This design was run with a modified .lib file in place of the original IHP SG13G2 PDK's. Gate delays, capacitances and power were changed (see the excerpt below), so these are not the results of the original IHP SG13G2. The PDK's .lef, .gds and wire RC files are unchanged.

<file path="src/rtl/icache_refill.sv">
// Fetch-side icache controller: one outstanding IFU fetch, direct-mapped lookup,
// single-word refill from the memory bus on a miss, hit/miss performance counters.
module icache_refill #(
  parameter int unsigned CNT_W = 32
) (
  input  logic             clock,
  input  logic             reset,
  // IFU side
  input  logic             ifu_reqValid,
  output logic             ifu_reqReady,
  input  logic [29:0]      ifu_addr,
  output logic             ifu_respValid,
  output logic [31:0]      ifu_rdata,
  output logic             ifu_respErr,
  // icache side
  output logic             cache_reqValid,
  output logic [29:0]      cache_addr,
  input  logic             cache_is_hit,
  input  logic [31:0]      cache_rdata,
  output logic             cache_wen,
  output logic [31:0]      cache_wdata,
  // memory bus side
  output logic             mem_reqValid,
  input  logic             mem_reqReady,
  output logic [31:0]      mem_addr,
  input  logic             mem_respValid,
  input  logic [31:0]      mem_rdata,
  input  logic             mem_respErr,
  // performance counters
  output logic [CNT_W-1:0] hit_cnt,
  output logic [CNT_W-1:0] miss_cnt
);

  localparam int unsigned AW = 30;
  localparam int unsigned DW = 32;

  typedef enum logic [2:0] {
    IDLE     = 3'd0,
    LOOKUP   = 3'd1,
    MEM_REQ  = 3'd2,
    MEM_WAIT = 3'd3,
    FILL     = 3'd4,
    RESP     = 3'd5
  } state_e;

  state_e           state_q, state_d;
  logic [AW-1:0]    addr_q, addr_d;
  logic [DW-1:0]    data_q, data_d;
  logic             err_q, err_d;
  logic [CNT_W-1:0] hit_cnt_q, hit_cnt_d;
  logic [CNT_W-1:0] miss_cnt_q, miss_cnt_d;

  // Strobes are registered copies of the next-state decode, so they line up with state_q.
  logic             req_ready_q, req_ready_d;
  logic             resp_valid_q, resp_valid_d;
  logic             resp_err_q, resp_err_d;
  logic             cache_req_q, cache_req_d;
  logic             cache_wen_q, cache_wen_d;
  logic             mem_req_q, mem_req_d;

  // Next-state, datapath and strobe decode.
  always_comb begin
    state_d      = state_q;
    addr_d       = addr_q;
    data_d       = data_q;
    err_d        = err_q;
    hit_cnt_d    = hit_cnt_q;
    miss_cnt_d   = miss_cnt_q;

    unique case (state_q)
      IDLE: begin
        if (ifu_reqValid) begin
          addr_d  = ifu_addr;
          state_d = LOOKUP;
        end
      end
      LOOKUP: begin
        if (cache_is_hit) begin
          data_d    = cache_rdata;
          err_d     = 1'b0;
          hit_cnt_d = hit_cnt_q + CNT_W'(1);
          state_d   = RESP;
        end else begin
          miss_cnt_d = miss_cnt_q + CNT_W'(1);
          state_d    = MEM_REQ;
        end
      end
      MEM_REQ: begin
        if (mem_reqReady) begin
          state_d = MEM_WAIT;
        end
      end
      MEM_WAIT: begin
        if (mem_respValid) begin
          if (mem_respErr) begin
            // Error: skip the fill so the line is never written with bad data.
            err_d   = 1'b1;
            state_d = RESP;
          end else begin
            data_d  = mem_rdata;
            err_d   = 1'b0;
            state_d = FILL;
          end
        end
      end
      FILL:    state_d = RESP;
      RESP:    state_d = IDLE;
      default: state_d = IDLE;
    endcase

    req_ready_d  = (state_d == IDLE);
    resp_valid_d = (state_d == RESP);
    resp_err_d   = (state_d == RESP) && err_d;
    cache_req_d  = (state_d == LOOKUP);
    cache_wen_d  = (state_d == FILL);
    mem_req_d    = (state_d == MEM_REQ);
  end

  // State, datapath and strobe registers with synchronous reset.
  always_ff @(posedge clock) begin
    if (reset) begin
      state_q      <= IDLE;
      addr_q       <= '0;
      data_q       <= '0;
      err_q        <= 1'b0;
      hit_cnt_q    <= '0;
      miss_cnt_q   <= '0;
      req_ready_q  <= 1'b1;
      resp_valid_q <= 1'b0;
      resp_err_q   <= 1'b0;
      cache_req_q  <= 1'b0;
      cache_wen_q  <= 1'b0;
      mem_req_q    <= 1'b0;
    end else begin
      state_q      <= state_d;
      addr_q       <= addr_d;
      data_q       <= data_d;
      err_q        <= err_d;
      hit_cnt_q    <= hit_cnt_d;
      miss_cnt_q   <= miss_cnt_d;
      req_ready_q  <= req_ready_d;
      resp_valid_q <= resp_valid_d;
      resp_err_q   <= resp_err_d;
      cache_req_q  <= cache_req_d;
      cache_wen_q  <= cache_wen_d;
      mem_req_q    <= mem_req_d;
    end
  end

  assign ifu_reqReady   = req_ready_q;
  assign ifu_respValid  = resp_valid_q;
  assign ifu_respErr    = resp_err_q;
  assign ifu_rdata      = data_q;
  assign cache_reqValid = cache_req_q;
  assign cache_addr     = addr_q;
  assign cache_wen      = cache_wen_q;
  assign cache_wdata    = data_q;
  assign mem_reqValid   = mem_req_q;
  assign mem_addr       = {addr_q, 2'b00};
  assign hit_cnt        = hit_cnt_q;
  assign miss_cnt       = miss_cnt_q;

endmodule

</file>
<file path="config.mk">
export PLATFORM = ihp-sg13g2
export DESIGN_NAME = icache_refill
export DESIGN_NICKNAME = d
export VERILOG_FILES = /design/src/rtl/icache_refill.sv
export SDC_FILE = /design/constraint.sdc
export NUM_CORES = 1
export LEC_CHECK = 0
export ABC_AREA = 0
export BUFFER_PORTS_ARGS = -buffer_cell sg13g2_buf_2
export CAP_MARGIN = 20
export CORE_UTILIZATION = 51
export CTS_CLUSTER_SIZE = 8
export DETAILED_ROUTE_END_ITERATION = 10
export LIB_FILES = /design/modified/sg13g2_stdcell_typ_1p20V_25C.lib
export PLACE_DENSITY_LB_ADDON = 0.25
export SLEW_MARGIN = 20
export SYNTH_ARGS = -nofsm -noshare
export SYNTH_HDL_FRONTEND = slang
export SYNTH_SLANG_ARGS = --single-unit
</file>
<file path="constraint.sdc">
create_clock -name clock -period 1.4 [get_ports clock]
set_clock_uncertainty 0.05 [all_clocks]
set_input_delay 0.21 -clock clock [delete_from_list [all_inputs] [get_ports clock]]
set_output_delay 0.21 -clock clock [all_outputs]
set_load 0.05 [all_outputs]
</file>
<file path="ihp-sg13g2_excerpts/config.mk">
# Excerpt of ihp-sg13g2/config.mk
# The design's config.mk overrides what is set with ?=.
export DONT_USE_CELLS += \
sg13g2_lgcp_1 \
sg13g2_sighold \
sg13g2_slgcp_1 \
sg13g2_dfrbp_2
export IO_PLACER_V ?= Metal2
export IO_PLACER_H ?= Metal3
export CORE_MARGIN ?= 17.5
export PLACE_DENSITY ?= 0.65
export MIN_ROUTING_LAYER    ?= Metal2
export MAX_ROUTING_LAYER    ?= Metal5
</file>
<file path="ihp-sg13g2_excerpts/tech.lef">
# Excerpt of ihp-sg13g2/lef/sg13g2_tech.lef
LAYER Metal1
  TYPE ROUTING ;
  DIRECTION HORIZONTAL ;
  PITCH 0.42 ;
  WIDTH 0.16 ;
END Metal1
LAYER Metal2
  TYPE ROUTING ;
  DIRECTION VERTICAL ;
  PITCH 0.48 ;
  WIDTH 0.20 ;
END Metal2
LAYER Metal3
  TYPE ROUTING ;
  DIRECTION HORIZONTAL ;
  PITCH 0.42 ;
  WIDTH 0.20 ;
END Metal3
LAYER Metal4
  TYPE ROUTING ;
  DIRECTION VERTICAL ;
  PITCH 0.48 ;
  WIDTH 0.20 ;
END Metal4
LAYER Metal5
  TYPE ROUTING ;
  DIRECTION HORIZONTAL ;
  PITCH 0.42 ;
  WIDTH 0.20 ;
END Metal5
# Excerpt of ihp-sg13g2/lef/sg13g2_stdcell.lef
SITE CoreSite
  CLASS CORE ;
  SIZE 0.48 BY 3.78 ;
END CoreSite
</file>
<file path="ihp-sg13g2_excerpts/setRC.tcl">
# Excerpt of ihp-sg13g2/setRC.tcl
# Resistance in kohm and capacitance in pF, per um of wire. Final timing uses extracted values instead.
set_layer_rc -layer Metal2 -resistance 2.53519E-03 -capacitance 1.69121E-04
set_layer_rc -layer Metal3 -resistance 1.54329E-03 -capacitance 1.82832E-04
set_layer_rc -layer Metal4 -resistance 6.31424E-04 -capacitance 1.66454E-04
set_layer_rc -layer Metal5 -resistance 6.84051E-04 -capacitance 8.57431E-05
set_wire_rc -signal -resistance 2.07259E-03 -capacitance 1.73072E-04
set_wire_rc -clock -resistance 2.48603E-03 -capacitance 1.44812E-04
</file>
<file path="ihp-sg13g2_excerpts/modified/cells.lib">
/* modified .lib (not the original values) */
/* An excerpt, not the whole library; the values are the modified ones that the flow read. It holds,
   for a selection of cell families, the type with the most instances after synthesis of the first
   run. It also covers part of the worst setup path after layout of the first run. Some of that
   path's arcs have their delay table, with only the index points near the path's slews and loads.
   The other tables are samples, cut to their first index points. Other cells, attributes and tables
   are omitted. */
/* /design/modified/sg13g2_stdcell_typ_1p20V_25C.lib (modified) */
library (sg13g2_stdcell_typ_1p20V_25C) {
  delay_model : table_lookup;
  capacitive_load_unit (1,pf);
  leakage_power_unit : "1pW";
  time_unit : "1ns";
  voltage_unit : "1V";
  nom_voltage : 1.2;
  power_lut_template (POWER_7x7ds1) {
    variable_1 : input_transition_time;
    variable_2 : total_output_net_capacitance;
  }
  lu_table_template (TIMING_DELAY_7x7ds1) {
    variable_1 : input_net_transition;
    variable_2 : total_output_net_capacitance;
  }
  power_lut_template (passive_POWER_7x1ds1) {
    variable_1 : input_transition_time;
  }
  cell (sg13g2_a21oi_1) {
    area : 9.072;
    cell_leakage_power : 87.0025;
    pin (Y) {
      direction : "output";
      function : "!((A1*A2)+B1)";
      max_capacitance : 0.3;
      timing () {
        related_pin : "A2";
        timing_sense : negative_unate;
        timing_type : combinational;
        cell_rise (TIMING_DELAY_7x7ds1) {
          index_1 ("0.0186, 0.0966");
          index_2 ("0.001, 0.0234");
          values ( \
            "0.0318684, 0.108142", \
            "0.0482122, 0.127389" \
          );
        }
      }
    }
    pin (A1) {
      direction : "input";
      capacitance : 0.00220016;
    }
    pin (A2) {
      direction : "input";
      capacitance : 0.00222613;
    }
    pin (B1) {
      direction : "input";
      capacitance : 0.00210115;
    }
  }
  cell (sg13g2_and2_1) {
    area : 9.072;
    cell_leakage_power : 118.345;
    pin (X) {
      direction : "output";
      function : "(A*B)";
      max_capacitance : 0.3;
    }
    pin (A) {
      direction : "input";
      capacitance : 0.00246628;
    }
    pin (B) {
      direction : "input";
      capacitance : 0.00246004;
    }
  }
  cell (sg13g2_and3_1) {
    area : 12.7008;
    pin (X) {
      direction : "output";
      function : "(A*B*C)";
      max_capacitance : 0.3;
      timing () {
        related_pin : "A";
        timing_sense : positive_unate;
        timing_type : combinational;
        cell_rise (TIMING_DELAY_7x7ds1) {
          index_1 ("0.0186, 0.0966");
          index_2 ("0.0234, 0.039");
          values ( \
            "0.143992, 0.18224", \
            "0.172102, 0.2106" \
          );
        }
      }
    }
    pin (A) {
      direction : "input";
      capacitance : 0.00245965;
    }
    pin (B) {
      direction : "input";
      capacitance : 0.00243898;
    }
    pin (C) {
      direction : "input";
      capacitance : 0.00244681;
    }
  }
  cell (sg13g2_buf_1) {
    area : 7.2576;
    cell_leakage_power : 113.627;
    pin (X) {
      direction : "output";
      function : "A";
      max_capacitance : 0.3;
      timing () {
        related_pin : "A";
        timing_sense : positive_unate;
        timing_type : combinational;
        cell_fall (TIMING_DELAY_7x7ds1) {
          index_1 ("0.0186, 0.0966, 0.174, 0.3294");
          index_2 ("0.0234, 0.039, 0.0648");
          values ( \
            "0.0971019, 0.128497, 0.180151", \
            "0.127922, 0.159377, 0.211073", \
            "0.147118, 0.17867, 0.230504", \
            "0.17513, 0.206597, 0.258488" \
          );
        }
      }
      internal_power () {
        related_pin : "A";
        rise_power (POWER_7x7ds1) {
          index_1 ("0.0186, 0.0966, 0.174");
          index_2 ("0.001, 0.0234");
          values ( \
            "0.0054287, 0.0058182", \
            "0.0051709, 0.00549015", \
            "0.00520699, 0.00544119" \
          );
        }
      }
    }
    pin (A) {
      direction : "input";
      capacitance : 0.00199178;
    }
  }
  cell (sg13g2_dfrbpq_1) {
    area : 48.9888;
    cell_leakage_power : 428.833;
    pin (Q) {
      direction : "output";
      function : "IQ";
      max_capacitance : 0.3;
      timing () {
        related_pin : "CLK";
        timing_sense : non_unate;
        timing_type : rising_edge;
        cell_rise (TIMING_DELAY_7x7ds1) {
          index_1 ("0.0186, 0.0966");
          index_2 ("0.001, 0.0234");
          values ( \
            "0.15006, 0.212694", \
            "0.186128, 0.249314" \
          );
        }
      }
    }
    pin (CLK) {
      direction : "input";
      capacitance : 0.00238192;
      internal_power () {
        rise_power (passive_POWER_7x1ds1) {
          index_1 ("0.0186, 0.0966, 0.174");
          values ( \
            "0.0152446, 0.0147115, 0.0147479" \
          );
        }
      }
    }
    pin (D) {
      direction : "input";
      capacitance : 0.00122087;
    }
    pin (RESET_B) {
      direction : "input";
      capacitance : 0.00437453;
    }
    ff (IQ,IQN) {
      clear : "RESET_B'";
      clocked_on : "CLK";
      next_state : "D";
    }
  }
  cell (sg13g2_inv_1) {
    area : 5.4432;
    cell_leakage_power : 46.6224;
    pin (Y) {
      direction : "output";
      function : "!(A)";
      max_capacitance : 0.3;
      timing () {
        related_pin : "A";
        timing_sense : negative_unate;
        timing_type : combinational;
        cell_rise (TIMING_DELAY_7x7ds1) {
          index_1 ("0.0186, 0.0966");
          index_2 ("0.001, 0.0234, 0.039");
          values ( \
            "0.0160405, 0.0662196, 0.0999469", \
            "0.0310701, 0.0993556, 0.134427" \
          );
        }
      }
    }
    pin (A) {
      direction : "input";
      capacitance : 0.00266673;
    }
  }
  cell (sg13g2_mux2_1) {
    area : 18.144;
    cell_leakage_power : 197.071;
    pin (X) {
      direction : "output";
      function : "(!S*A0)+(S*A1)";
      max_capacitance : 0.3;
      timing () {
        related_pin : "A0";
        timing_sense : positive_unate;
        timing_type : combinational;
        cell_rise (TIMING_DELAY_7x7ds1) {
          index_1 ("0.0186, 0.0966, 0.174");
          index_2 ("0.001, 0.0234, 0.039");
          values ( \
            "0.0466575, 0.0883638, 0.114579", \
            "0.0676308, 0.109534, 0.135806", \
            "0.081903, 0.124333, 0.15069" \
          );
        }
      }
    }
    pin (A0) {
      direction : "input";
      capacitance : 0.00264152;
    }
    pin (A1) {
      direction : "input";
      capacitance : 0.00274038;
    }
    pin (S) {
      direction : "input";
      capacitance : 0.00479779;
    }
  }
  cell (sg13g2_nand2_1) {
    area : 7.2576;
    cell_leakage_power : 69.0588;
    pin (Y) {
      direction : "output";
      function : "!(A*B)";
      max_capacitance : 0.3;
    }
    pin (A) {
      direction : "input";
      capacitance : 0.00245304;
    }
    pin (B) {
      direction : "input";
      capacitance : 0.0025314;
    }
  }
  cell (sg13g2_nand4_1) {
    area : 10.8864;
    pin (Y) {
      direction : "output";
      function : "!(A*B*C*D)";
      max_capacitance : 0.3;
      timing () {
        related_pin : "B";
        timing_sense : negative_unate;
        timing_type : combinational;
        cell_fall (TIMING_DELAY_7x7ds1) {
          index_1 ("0.0186, 0.0966");
          index_2 ("0.001, 0.0234, 0.039");
          values ( \
            "0.0462951, 0.161979, 0.241496", \
            "0.0631179, 0.182796, 0.262703" \
          );
        }
      }
    }
    pin (A) {
      direction : "input";
      capacitance : 0.00244038;
    }
    pin (B) {
      direction : "input";
      capacitance : 0.00255879;
    }
    pin (C) {
      direction : "input";
      capacitance : 0.00257471;
    }
    pin (D) {
      direction : "input";
      capacitance : 0.00254944;
    }
  }
  cell (sg13g2_nor2_1) {
    area : 7.2576;
    cell_leakage_power : 48.9249;
    pin (Y) {
      direction : "output";
      function : "!(A+B)";
      max_capacitance : 0.3;
      timing () {
        related_pin : "A";
        timing_sense : negative_unate;
        timing_type : combinational;
        cell_rise (TIMING_DELAY_7x7ds1) {
          index_1 ("0.0186, 0.0966");
          index_2 ("0.001, 0.0234, 0.039");
          values ( \
            "0.0369142, 0.152167, 0.231172", \
            "0.0577373, 0.179555, 0.258826" \
          );
        }
      }
      internal_power () {
        related_pin : "B";
        rise_power (POWER_7x7ds1) {
          index_1 ("0.0186, 0.0966");
          index_2 ("0.001, 0.0234, 0.039");
          values ( \
            "0.00184645, 0.0021918, 0.00219388", \
            "0.00177749, 0.00198243, 0.00201179" \
          );
        }
      }
    }
    pin (A) {
      direction : "input";
      capacitance : 0.00234132;
    }
    pin (B) {
      direction : "input";
      capacitance : 0.00224768;
    }
  }
  cell (sg13g2_o21ai_1) {
    area : 9.072;
    cell_leakage_power : 108.91;
    pin (Y) {
      direction : "output";
      function : "!((A1+A2)*B1)";
      max_capacitance : 0.3;
      timing () {
        related_pin : "A1";
        timing_sense : negative_unate;
        timing_type : combinational;
        cell_rise (TIMING_DELAY_7x7ds1) {
          index_1 ("0.0186, 0.0966");
          index_2 ("0.001, 0.0234");
          values ( \
            "0.0561469, 0.187847", \
            "0.0800926, 0.215067" \
          );
        }
      }
    }
    pin (A1) {
      direction : "input";
      capacitance : 0.00236009;
    }
    pin (A2) {
      direction : "input";
      capacitance : 0.00233842;
    }
    pin (B1) {
      direction : "input";
      capacitance : 0.00224674;
    }
  }
  cell (sg13g2_or3_1) {
    area : 12.7008;
    cell_leakage_power : 124.361;
    pin (X) {
      direction : "output";
      function : "(A+B+C)";
      max_capacitance : 0.3;
      timing () {
        related_pin : "C";
        timing_sense : positive_unate;
        timing_type : combinational;
        cell_fall (TIMING_DELAY_7x7ds1) {
          index_1 ("0.0186, 0.0966, 0.174");
          index_2 ("0.001, 0.0234, 0.039");
          values ( \
            "0.104755, 0.174245, 0.209964", \
            "0.131414, 0.201509, 0.236946", \
            "0.152859, 0.22417, 0.260047" \
          );
        }
      }
    }
    pin (A) {
      direction : "input";
      capacitance : 0.00262017;
    }
    pin (B) {
      direction : "input";
      capacitance : 0.00255291;
    }
    pin (C) {
      direction : "input";
      capacitance : 0.00242711;
    }
  }
  cell (sg13g2_tiehi) {
    area : 7.2576;
    cell_leakage_power : 64.4534;
    pin (L_HI) {
      direction : "output";
      function : "1";
    }
  }
  cell (sg13g2_xor2_1) {
    area : 14.5152;
    cell_leakage_power : 144.157;
    pin (X) {
      direction : "output";
      function : "(A^B)";
      max_capacitance : 0.3;
      timing () {
        related_pin : "A";
        timing_sense : non_unate;
        timing_type : combinational;
        cell_rise (TIMING_DELAY_7x7ds1) {
          index_1 ("0.0186, 0.0966, 0.174");
          index_2 ("0.001, 0.0234");
          values ( \
            "0.0505045, 0.163974", \
            "0.0751121, 0.19244", \
            "0.090171, 0.216402" \
          );
        }
      }
    }
    pin (A) {
      direction : "input";
      capacitance : 0.00551546;
    }
    pin (B) {
      direction : "input";
      capacitance : 0.00493019;
    }
  }
}
</file>
# results with the modified .lib
# The excerpt's cells in the synthesized netlist of the first run
[synth_cells_by_type]
columns = ["cell", "n", "total_area_um2"]
rows = [
  ["dfrbpq_1", 136, 6662.5],
  ["nor2_1", 116, 841.9],
  ["buf_1", 97, 704.0],
  ["nand2_1", 84, 609.6],
  ["a21oi_1", 46, 417.3],
  ["xor2_1", 40, 580.6],
  ["mux2_1", 35, 635.0],
  ["nand4_1", 22, 239.5],
  ["o21ai_1", 19, 172.4],
  ["and2_1", 14, 127.0],
  ["or3_1", 11, 139.7],
  ["inv_1", 10, 54.4],
  ["and3_1", 6, 76.2],
  ["tiehi", 1, 7.3],
  ["other types (23)", 129, 1491.4],
  ["all cells", 766, 12758.8],
]

# Slew, load and delay along the final worst setup path of the first run
# Extracted parasitics: loads include the wires, and delays are computed at the effective capacitance, not at the whole load.
[layout_launch]
kind = "register to register"
launch_clock_arrival_ns = 0.3046
[layout_arcs]
columns = ["cell", "arc", "edge_in_out", "wire_delay_in_ns", "in_slew_ns", "fanout", "load_cap_pF", "arc_delay_ns", "out_arrival_ns"]
rows = [
  ["dfrbpq_1", "CLK -> Q", "rise -> rise", 0.0000, 0.0201, 5, 0.0190, 0.2010, 0.5056],
  ["and3_1", "A -> X", "rise -> rise", 0.0001, 0.0813, 5, 0.0245, 0.1692, 0.6749],
  ["and4_2", "D -> X", "rise -> rise", 0.0002, 0.0967, 4, 0.0144, 0.1963, 0.8714],
  ["nand4_1", "B -> Y", "rise -> fall", 0.0001, 0.0545, 6, 0.0195, 0.1508, 1.0224],
  ["buf_1", "A -> X", "fall -> fall", 0.0002, 0.1698, 8, 0.0347, 0.1688, 1.1914],
  ["or3_1", "C -> X", "fall -> fall", 0.0003, 0.1026, 1, 0.0041, 0.1426, 1.3343],
  ["a21oi_1", "A2 -> Y", "fall -> rise", 0.0000, 0.0347, 1, 0.0054, 0.0502, 1.3845],
]
[layout_path_end]
arrival_ns = 1.3846
required_ns = 1.5403
path_slack_ns = 0.1558

# results with the modified .lib
==> results of run 1 <==
-- cells in the final DEF, fill, tap and decap left out, types with 5 or more instances in the layout --
master / synthesis / final
sg13g2_or3_1: 11 / 11
sg13g2_nand4_1: 22 / 22
sg13g2_buf_1: 97 / 55
sg13g2_xnor2_1: 7 / 7
sg13g2_o21ai_1: 19 / 19
sg13g2_a21oi_1: 46 / 46
sg13g2_dlygate4sd3_1: 0 / 30
sg13g2_nand3_1: 23 / 23
sg13g2_buf_2: 11 / 296
sg13g2_xor2_1: 40 / 40
sg13g2_nor3_1: 35 / 35
sg13g2_and4_1: 6 / 6
sg13g2_nor2_2: 7 / 7
sg13g2_and3_1: 6 / 6
sg13g2_mux2_1: 35 / 35
sg13g2_buf_8: 6 / 33
sg13g2_buf_16: 1 / 16
sg13g2_nor2_1: 116 / 116
sg13g2_inv_1: 10 / 18
sg13g2_nor2b_1: 5 / 5
sg13g2_tiehi: 1 / 136
sg13g2_dfrbpq_1: 136 / 136
sg13g2_nand2_1: 84 / 84
sg13g2_and2_1: 14 / 14
-- tightest hold or removal path, cell delays in order --
cell and delay, ns:
sg13g2_buf_2 0.07, sg13g2_nand2_1 0.03, sg13g2_a21oi_1 0.04, sg13g2_nor3_1 0.04
-- metal layers --
metal	part of all wire	up-vias
Metal5	0	-
Metal4	0.016	0
Metal3	0.42	85
Metal2	0.56	2778
Metal1	-	3360
-- how the worst max path moves through the flow --
stage | start | end | slack [ns]
after floorplan | hit_cnt[2]$_SDFFE_PP0P_ | hit_cnt[30]$_SDFFE_PP0P_ | 0.12
after global placement | cache_is_hit | miss_cnt[14]$_SDFFE_PP0P_ | 0.21
after detailed placement | cache_is_hit | miss_cnt[15]$_SDFFE_PP0P_ | 0.17
after CTS | hit_cnt[2]$_SDFFE_PP0P_ | hit_cnt[24]$_SDFFE_PP0P_ | 0.18
after global routing | hit_cnt[2]$_SDFFE_PP0P_ | hit_cnt[25]$_SDFFE_PP0P_ | 0.08
final | hit_cnt[2]$_SDFFE_PP0P_ | hit_cnt[24]$_SDFFE_PP0P_ | 0.16
-- kinds of logic (layout without fill, tap and decap cells) --
logic type	count (synthesis)	after routing	share of synthesized area
DFF	136	136	0.522
other	2	138	0.00114
xor gates and xnor gates	47	47	0.0535
muxes	35	35	0.0498
and+or+nand+nor	349	349	0.238
AOI/OAI and AO/OA	68	68	0.0493
buffers and inverters	129	450	0.0865
-- flip-flops by register name (all words and copies together) (netlist names) --
signal / cells
cache_addr: 30
cache_reqValid: 1
cache_wdata: 32
cache_wen: 1
err_q: 1
hit_cnt: 32
ifu_reqReady: 1
ifu_respErr: 1
ifu_respValid: 1
mem_reqValid: 1
miss_cnt: 32
state_q: 3
-- what timing repair did --
item,4_1_cts,5_1_grt
hold buffers,30,0
endpoints found under the hold margin,30,0
resized for setup,0,0
-- power groups by stage --
stage / clock network, mW / registers [mW] / logic, mW
CTS: 4.55 / 7.68 / 1.30
finish: 4.51 / 7.68 / 1.31
global placement: 0 / 7.72 / 1.23
floorplan: 0 / 7.97 / 0.635
detailed placement: 0 / 7.73 / 1.25
global route: 4.74 / 7.70 / 1.39
-- cell type report --
| class | count | share of cell area |
|---|---|---|
| clock inverters | 8 | 0.00244 |
| tie cells | 138 | 0.0561 |
| multi-input cells | 499 | 0.279 |
| inverters | 10 | 0.00305 |
| clock buffers | 49 | 0.0843 |
| repair buffers | 383 | 0.202 |
| flip-flops and latches | 136 | 0.373 |
==> impl_metrics.toml, run 1 <==
[layout]
number_of_standard_cells_in_the_layout_taps_in_and_fillers_out = 1223
ratio_of_cells_with_drive_above_1_in_the_final_layout = 0.296
n_fill_cell = 1098
finish.instance_area_um2 = 17800
nNetsFinal = 1318
area_of_the_multi_input_gates_um2 = 4980
finish.utilization = 0.731
count_of_antenna_diodes_in_the_layout = 0
seqCellArea_um2 = 6660
area_growth_pct = 39.9

[global_route]
globalRoutemetal2Util = 0.275
grt.total_usage = 0.106
grtUsagemetal4 = 0.00179
grt_start_max_net_pins = 17
antenna_found_initial = 0
metal3_usage = 0.160
grt_pass1_wl_um = 45000
grt-ovfl-total = 0
top_usage_layer = "Metal2"
first_global_vias = 6473

[clock_tree]
clock_latency_ns = 0.31
cts.clk_slew.worst_paths_ns = 0.02
htreeDepth = 5
numCtsBuffers = 49
clock_tree.root_cell = "sg13g2_buf_8"
cts.sink_count = 136
cts_tree = "done"
cts.repair_timing.setup_buffer_count = 0
max-clock-path-buffers = 3

[sta]
totalNegativeSetupSlack_ns = 0
finalWorstSetupSlack_ns = 0.156
max_fanout_violation_count = 1
final.period_utilization = 0.889
final.min_clock_period_ns = 1.24
fmax_achieved_ghz = 0.804
slew_violations = 0
whs_ns = 0.0640
setup_violations = 0
max_slew.worst_pin.slew_ns = 0.252
hold_violations = 0
setup_repair_after_global_routing_missed_its_margin = "no"
max_slew_margin = 0.900

[yosys]
synth_cell_types = 37
post_synth_main_area_contributors = "sg13g2_dfrbpq_1 52%, sg13g2_nor2_1 6.6%, sg13g2_buf_1 5.5%"
synth_sequential_area_ratio = 0.522
netlist_area_um2 = 12800
synth_top_cells_by_count = "136 x sg13g2_dfrbpq_1, 116 x sg13g2_nor2_1, 97 x sg13g2_buf_1, 84 x sg13g2_nand2_1, 46 x sg13g2_a21oi_1"
synth.yosys.warnings = 1
synth_flop_cell = "sg13g2_dfrbpq_1"
yosys.cell_count.top_type = "sg13g2_dfrbpq_1"
netlist_instances = 766
syn_area_per_cell_um2 = 16.7
register_bit_total_from_synthesis = 136
yosysTopAreaCell = "sg13g2_dfrbpq_1"
fraction_of_synthesized_cell_area_taken_by_the_top_area_cell_type = 0.522

[critical_path]
rr_startpoint = "hit_cnt[2]$_SDFFE_PP0P_"
cp_num_buf_inv = 1
max_stage_delay_ns = 0.20
timing.critical_path.arrival_ns = 1.38
crit_fanout = 8
reg2reg_to = "hit_cnt[24]$_SDFFE_PP0P_"
path_class = "reg2reg"
critical_path.startpoint_type = "flop"
crit_path_max_delay_family = "simple AND/OR/NAND/NOR gates"
worstRegToRegCells = 6
timing.critical_path.required_ns = 1.54
cp_num_cells = 6
timing.critical_path.cells = "and3_1 > and4_2 > nand4_1 > buf_1 > or3_1 > a21oi_1"
rrSetupSlack_ns = 0.16
timing.critical_path.to_type = "flop"
slowest_stage = "sg13g2_dfrbpq_1"

[route]
route.final.wire_length_um = 30200
ant_nets = 0
drt_iter0_drc = 271
drt_drc_violations_left = 0
wl_metal3_um = 12800
detail_route.wl_per_cell_um = 24.7
dr_total_vias = 6223
avgViaCountPerCell = 5.09
metal2Wirelength_um = 16900
route.metal4.wl_um = 497
firstDrtPassIters = 4

[min_path]
hold_end = "state_q[1]$_SDFF_PP0_"
holdCritPathClass = "in2reg"
hold_depth = 4
hold_path_startpoint = "mem_respValid"

[pwr]
power.density_cell_area_nw_per_um2 = 756
power_frac_clock = 0.334
p_sw_mw = 2.26
peakVddDrop_v = 0.00993
fin_total_pwr_mw = 13.5
switching_share = 0.168
static-leakage-power_nw = 554
share_of_total_power_in_combinational_logic = 0.097
power.internal_mw = 11.2
power.share.sequential = 0.569

[place]
dp_hpwl_um = 23200
post_placement_worst_setup_slack_ns = 0.171
numPortBuffers = 294
placed_cells_incl_taps = 1136
gp_routability_congestion = 0.640
postPlaceCellArea_um2 = 15800

[floorplan]
core-area_um2 = 24400
placementRows = 41
floorplan.initialDensity = 0.523
tapcell.inserted = 0
die_height_um = 193
die_area_um2 = 37300
die_w_um = 193
io_pins = 297

[outcome]
failed_checks = "max-fanout violations"
run_status = "complete, but fails checks"

[job]
max_cap_viol_count = 0
Power figures use the tool's default switching activity.
==> run 2, diff against run 1 <==
--- a/constraint.sdc
+++ b/constraint.sdc
@@ -4,2 +4,2 @@
 set_output_delay 0.21 -clock clock [all_outputs]
-set_load 0.05 [all_outputs]
+set_load 0.1 [all_outputs]
# results with the modified .lib
==> run 2 against run 1 <==
  * The flow still finishes with violations (max-fanout violations)
  * Count of clock-buffer cells in the layout stayed put
  * First-iteration DRC count is 4.1% lower
  * Die area stayed put
  * Sequential power hardly changed
  * Critical path depth stayed put
  * Clock power hardly changed
  * Maximum frequency is 0.57% higher
  * Register-to-register slack hardly changed
  * Power is 4.0% higher
  * Combinational power is 44% higher
  * Highest routed layer is now Metal5
==> impl_metrics.toml, run 2 (synthesis gave the netlist of run 1 again) <==
[outcome]
run_status = "complete, but fails checks"
failed_checks = "max-fanout violations"

[sta]
max_slew.worst_pin.slew_ns = 0.306
hold_violations = 0
setup_repair_after_global_routing_missed_its_margin = "no"
final.min_clock_period_ns = 1.24
finalWorstSetupSlack_ns = 0.163
fmax_achieved_ghz = 0.808
slew_violations = 0
setup_violations = 0
max_fanout_violation_count = 1
max_slew_margin = 0.878
final.period_utilization = 0.884
totalNegativeSetupSlack_ns = 0

[floorplan]
tapcell.inserted = 0
core-area_um2 = 24400
io_pins = 297
die_height_um = 193
die_w_um = 193
die_area_um2 = 37300
placementRows = 41
floorplan.initialDensity = 0.523

[min_path]
hold_path_startpoint = "reset"
hold_depth = 2
holdCritPathClass = "in2reg"
hold_end = "err_q$_SDFF_PP0_"

[global_route]
grt.total_usage = 0.106
grt_pass1_wl_um = 45000
grt-ovfl-total = 0
antenna_found_initial = 0
grt_start_max_net_pins = 17
first_global_vias = 6488

[route]
drt_iter0_drc = 260
wl_metal3_um = 12500
firstDrtPassIters = 4
route.metal4.wl_um = 591
detail_route.wl_per_cell_um = 24.6
route.final.wire_length_um = 30000
avgViaCountPerCell = 5.17
drt_drc_violations_left = 0
dr_total_vias = 6308
metal2Wirelength_um = 17000
ant_nets = 0

[job]
max_cap_viol_count = 0

[critical_path]
reg2reg_to = "miss_cnt[24]$_SDFFE_PP0P_"
worstRegToRegCells = 6
critical_path.startpoint_type = "flop"
rrSetupSlack_ns = 0.16
timing.critical_path.arrival_ns = 1.38
rr_startpoint = "state_q[1]$_SDFF_PP0_"
path_class = "reg2reg"
timing.critical_path.required_ns = 1.54
crit_fanout = 8
timing.critical_path.to_type = "flop"

[clock_tree]
max-clock-path-buffers = 3
cts.sink_count = 136
cts.repair_timing.setup_buffer_count = 0
cts_tree = "done"
clock_tree.root_cell = "sg13g2_buf_8"
numCtsBuffers = 49
htreeDepth = 5
clock_latency_ns = 0.31
cts.clk_slew.worst_paths_ns = 0.02

[layout]
n_fill_cell = 1095
finish.utilization = 0.731
finish.instance_area_um2 = 17800
most_common_cell_after_layout_fill_and_taps_aside = "sg13g2_buf_2"
count_of_antenna_diodes_in_the_layout = 0
nNetsFinal = 1316
ratio_of_cells_with_drive_above_1_in_the_final_layout = 0.301
area_growth_pct = 39.9
final_cell_mix = "299 x sg13g2_buf_2, 136 x sg13g2_tiehi, 133 x sg13g2_dfrbpq_1"

[place]
numPortBuffers = 294
gp_routability_congestion = 0.640
post_placement_worst_setup_slack_ns = 0.0982
postPlaceCellArea_um2 = 15800
dp_hpwl_um = 22900

[pwr]
switching_share = 0.200
power.density_cell_area_nw_per_um2 = 787
share_of_total_power_in_combinational_logic = 0.134
power_frac_clock = 0.319
peakVddDrop_v = 0.00784
p_sw_mw = 2.80
fin_total_pwr_mw = 14.0
static-leakage-power_nw = 557
power.internal_mw = 11.2
power.share.sequential = 0.547
-- run 2: final cells by class --
| class | instances | area [µm²] | share of cell area |
|---|---|---|---|
| clock inverter | 8 | 43.5 | 0.00244 |
| timing repair buffer | 381 | 3590 | 0.201 |
| inverter | 10 | 54.4 | 0.00305 |
| clock buffer | 49 | 1500 | 0.0843 |
| sequential | 136 | 6670 | 0.374 |
| multi-input combinational | 499 | 4980 | 0.279 |
| tie | 138 | 1000 | 0.0561 |
-- run 2: power by group through the flow --
stage / Combinational, mW / Clock [mW] / Sequential [mW]
after global routing: 1.96 / 4.73 / 7.69
after global placement: 1.80 / 0 / 7.72
after floorplan: 0.908 / 0 / 8.27
after CTS: 1.87 / 4.53 / 7.68
final: 1.88 / 4.48 / 7.68
after detailed placement: 1.81 / 0 / 7.73
-- run 2: layer usage --
| metal | global-route usage | vias up | share of wire |
|---|---|---|---|
| Metal2 | 0.281 | 2829 | 0.57 |
| Metal5 | 0 | - | 0.000067 |
| Metal1 | - | 3366 | - |
| Metal3 | 0.154 | 111 | 0.41 |
| Metal4 | 0 | 2 | 0.020 |
-- run 2: timing repair --
action                    in CTS  in global routing
hold endpoints to repair      30                  0
resized for setup              0                  0
hold buffers                  30                  0
-- run 2: worst max-delay path: stages, from the launching register on --
cell,delay [ns]
sg13g2_dfrbpq_1,0.20
sg13g2_or2_1,0.15
sg13g2_nor4_2,0.28
sg13g2_buf_1,0.19
sg13g2_nand4_1,0.11
sg13g2_xor2_1,0.11
sg13g2_nor2_2,0.04
-- run 2: how the worst max path moves through the flow --
stage                              startpoint                         to  slack (ns)  depth (start not counted)
floorplan           miss_cnt[13]$_SDFFE_PP0P_  miss_cnt[24]$_SDFFE_PP0P_        0.05                          7
global placement                 cache_is_hit  miss_cnt[24]$_SDFFE_PP0P_        0.13                          7
detailed placement               cache_is_hit  miss_cnt[24]$_SDFFE_PP0P_         0.1                          7
CTS                     state_q[1]$_SDFF_PP0_  miss_cnt[24]$_SDFFE_PP0P_        0.15                          6
global route            state_q[1]$_SDFF_PP0_  miss_cnt[24]$_SDFFE_PP0P_        0.04                          6
finish                  state_q[1]$_SDFF_PP0_  miss_cnt[24]$_SDFFE_PP0P_        0.16                          6
-- run 2: through the flow --
step           std cells  hold slack (ns)
3_3_place_gp        1134            0.190
6_report            1221           0.0213
5_1_grt             1221          0.00427
2_1_floorplan        902            0.226
4_1_cts             1221          0.00827
3_5_place_dp        1134            0.195
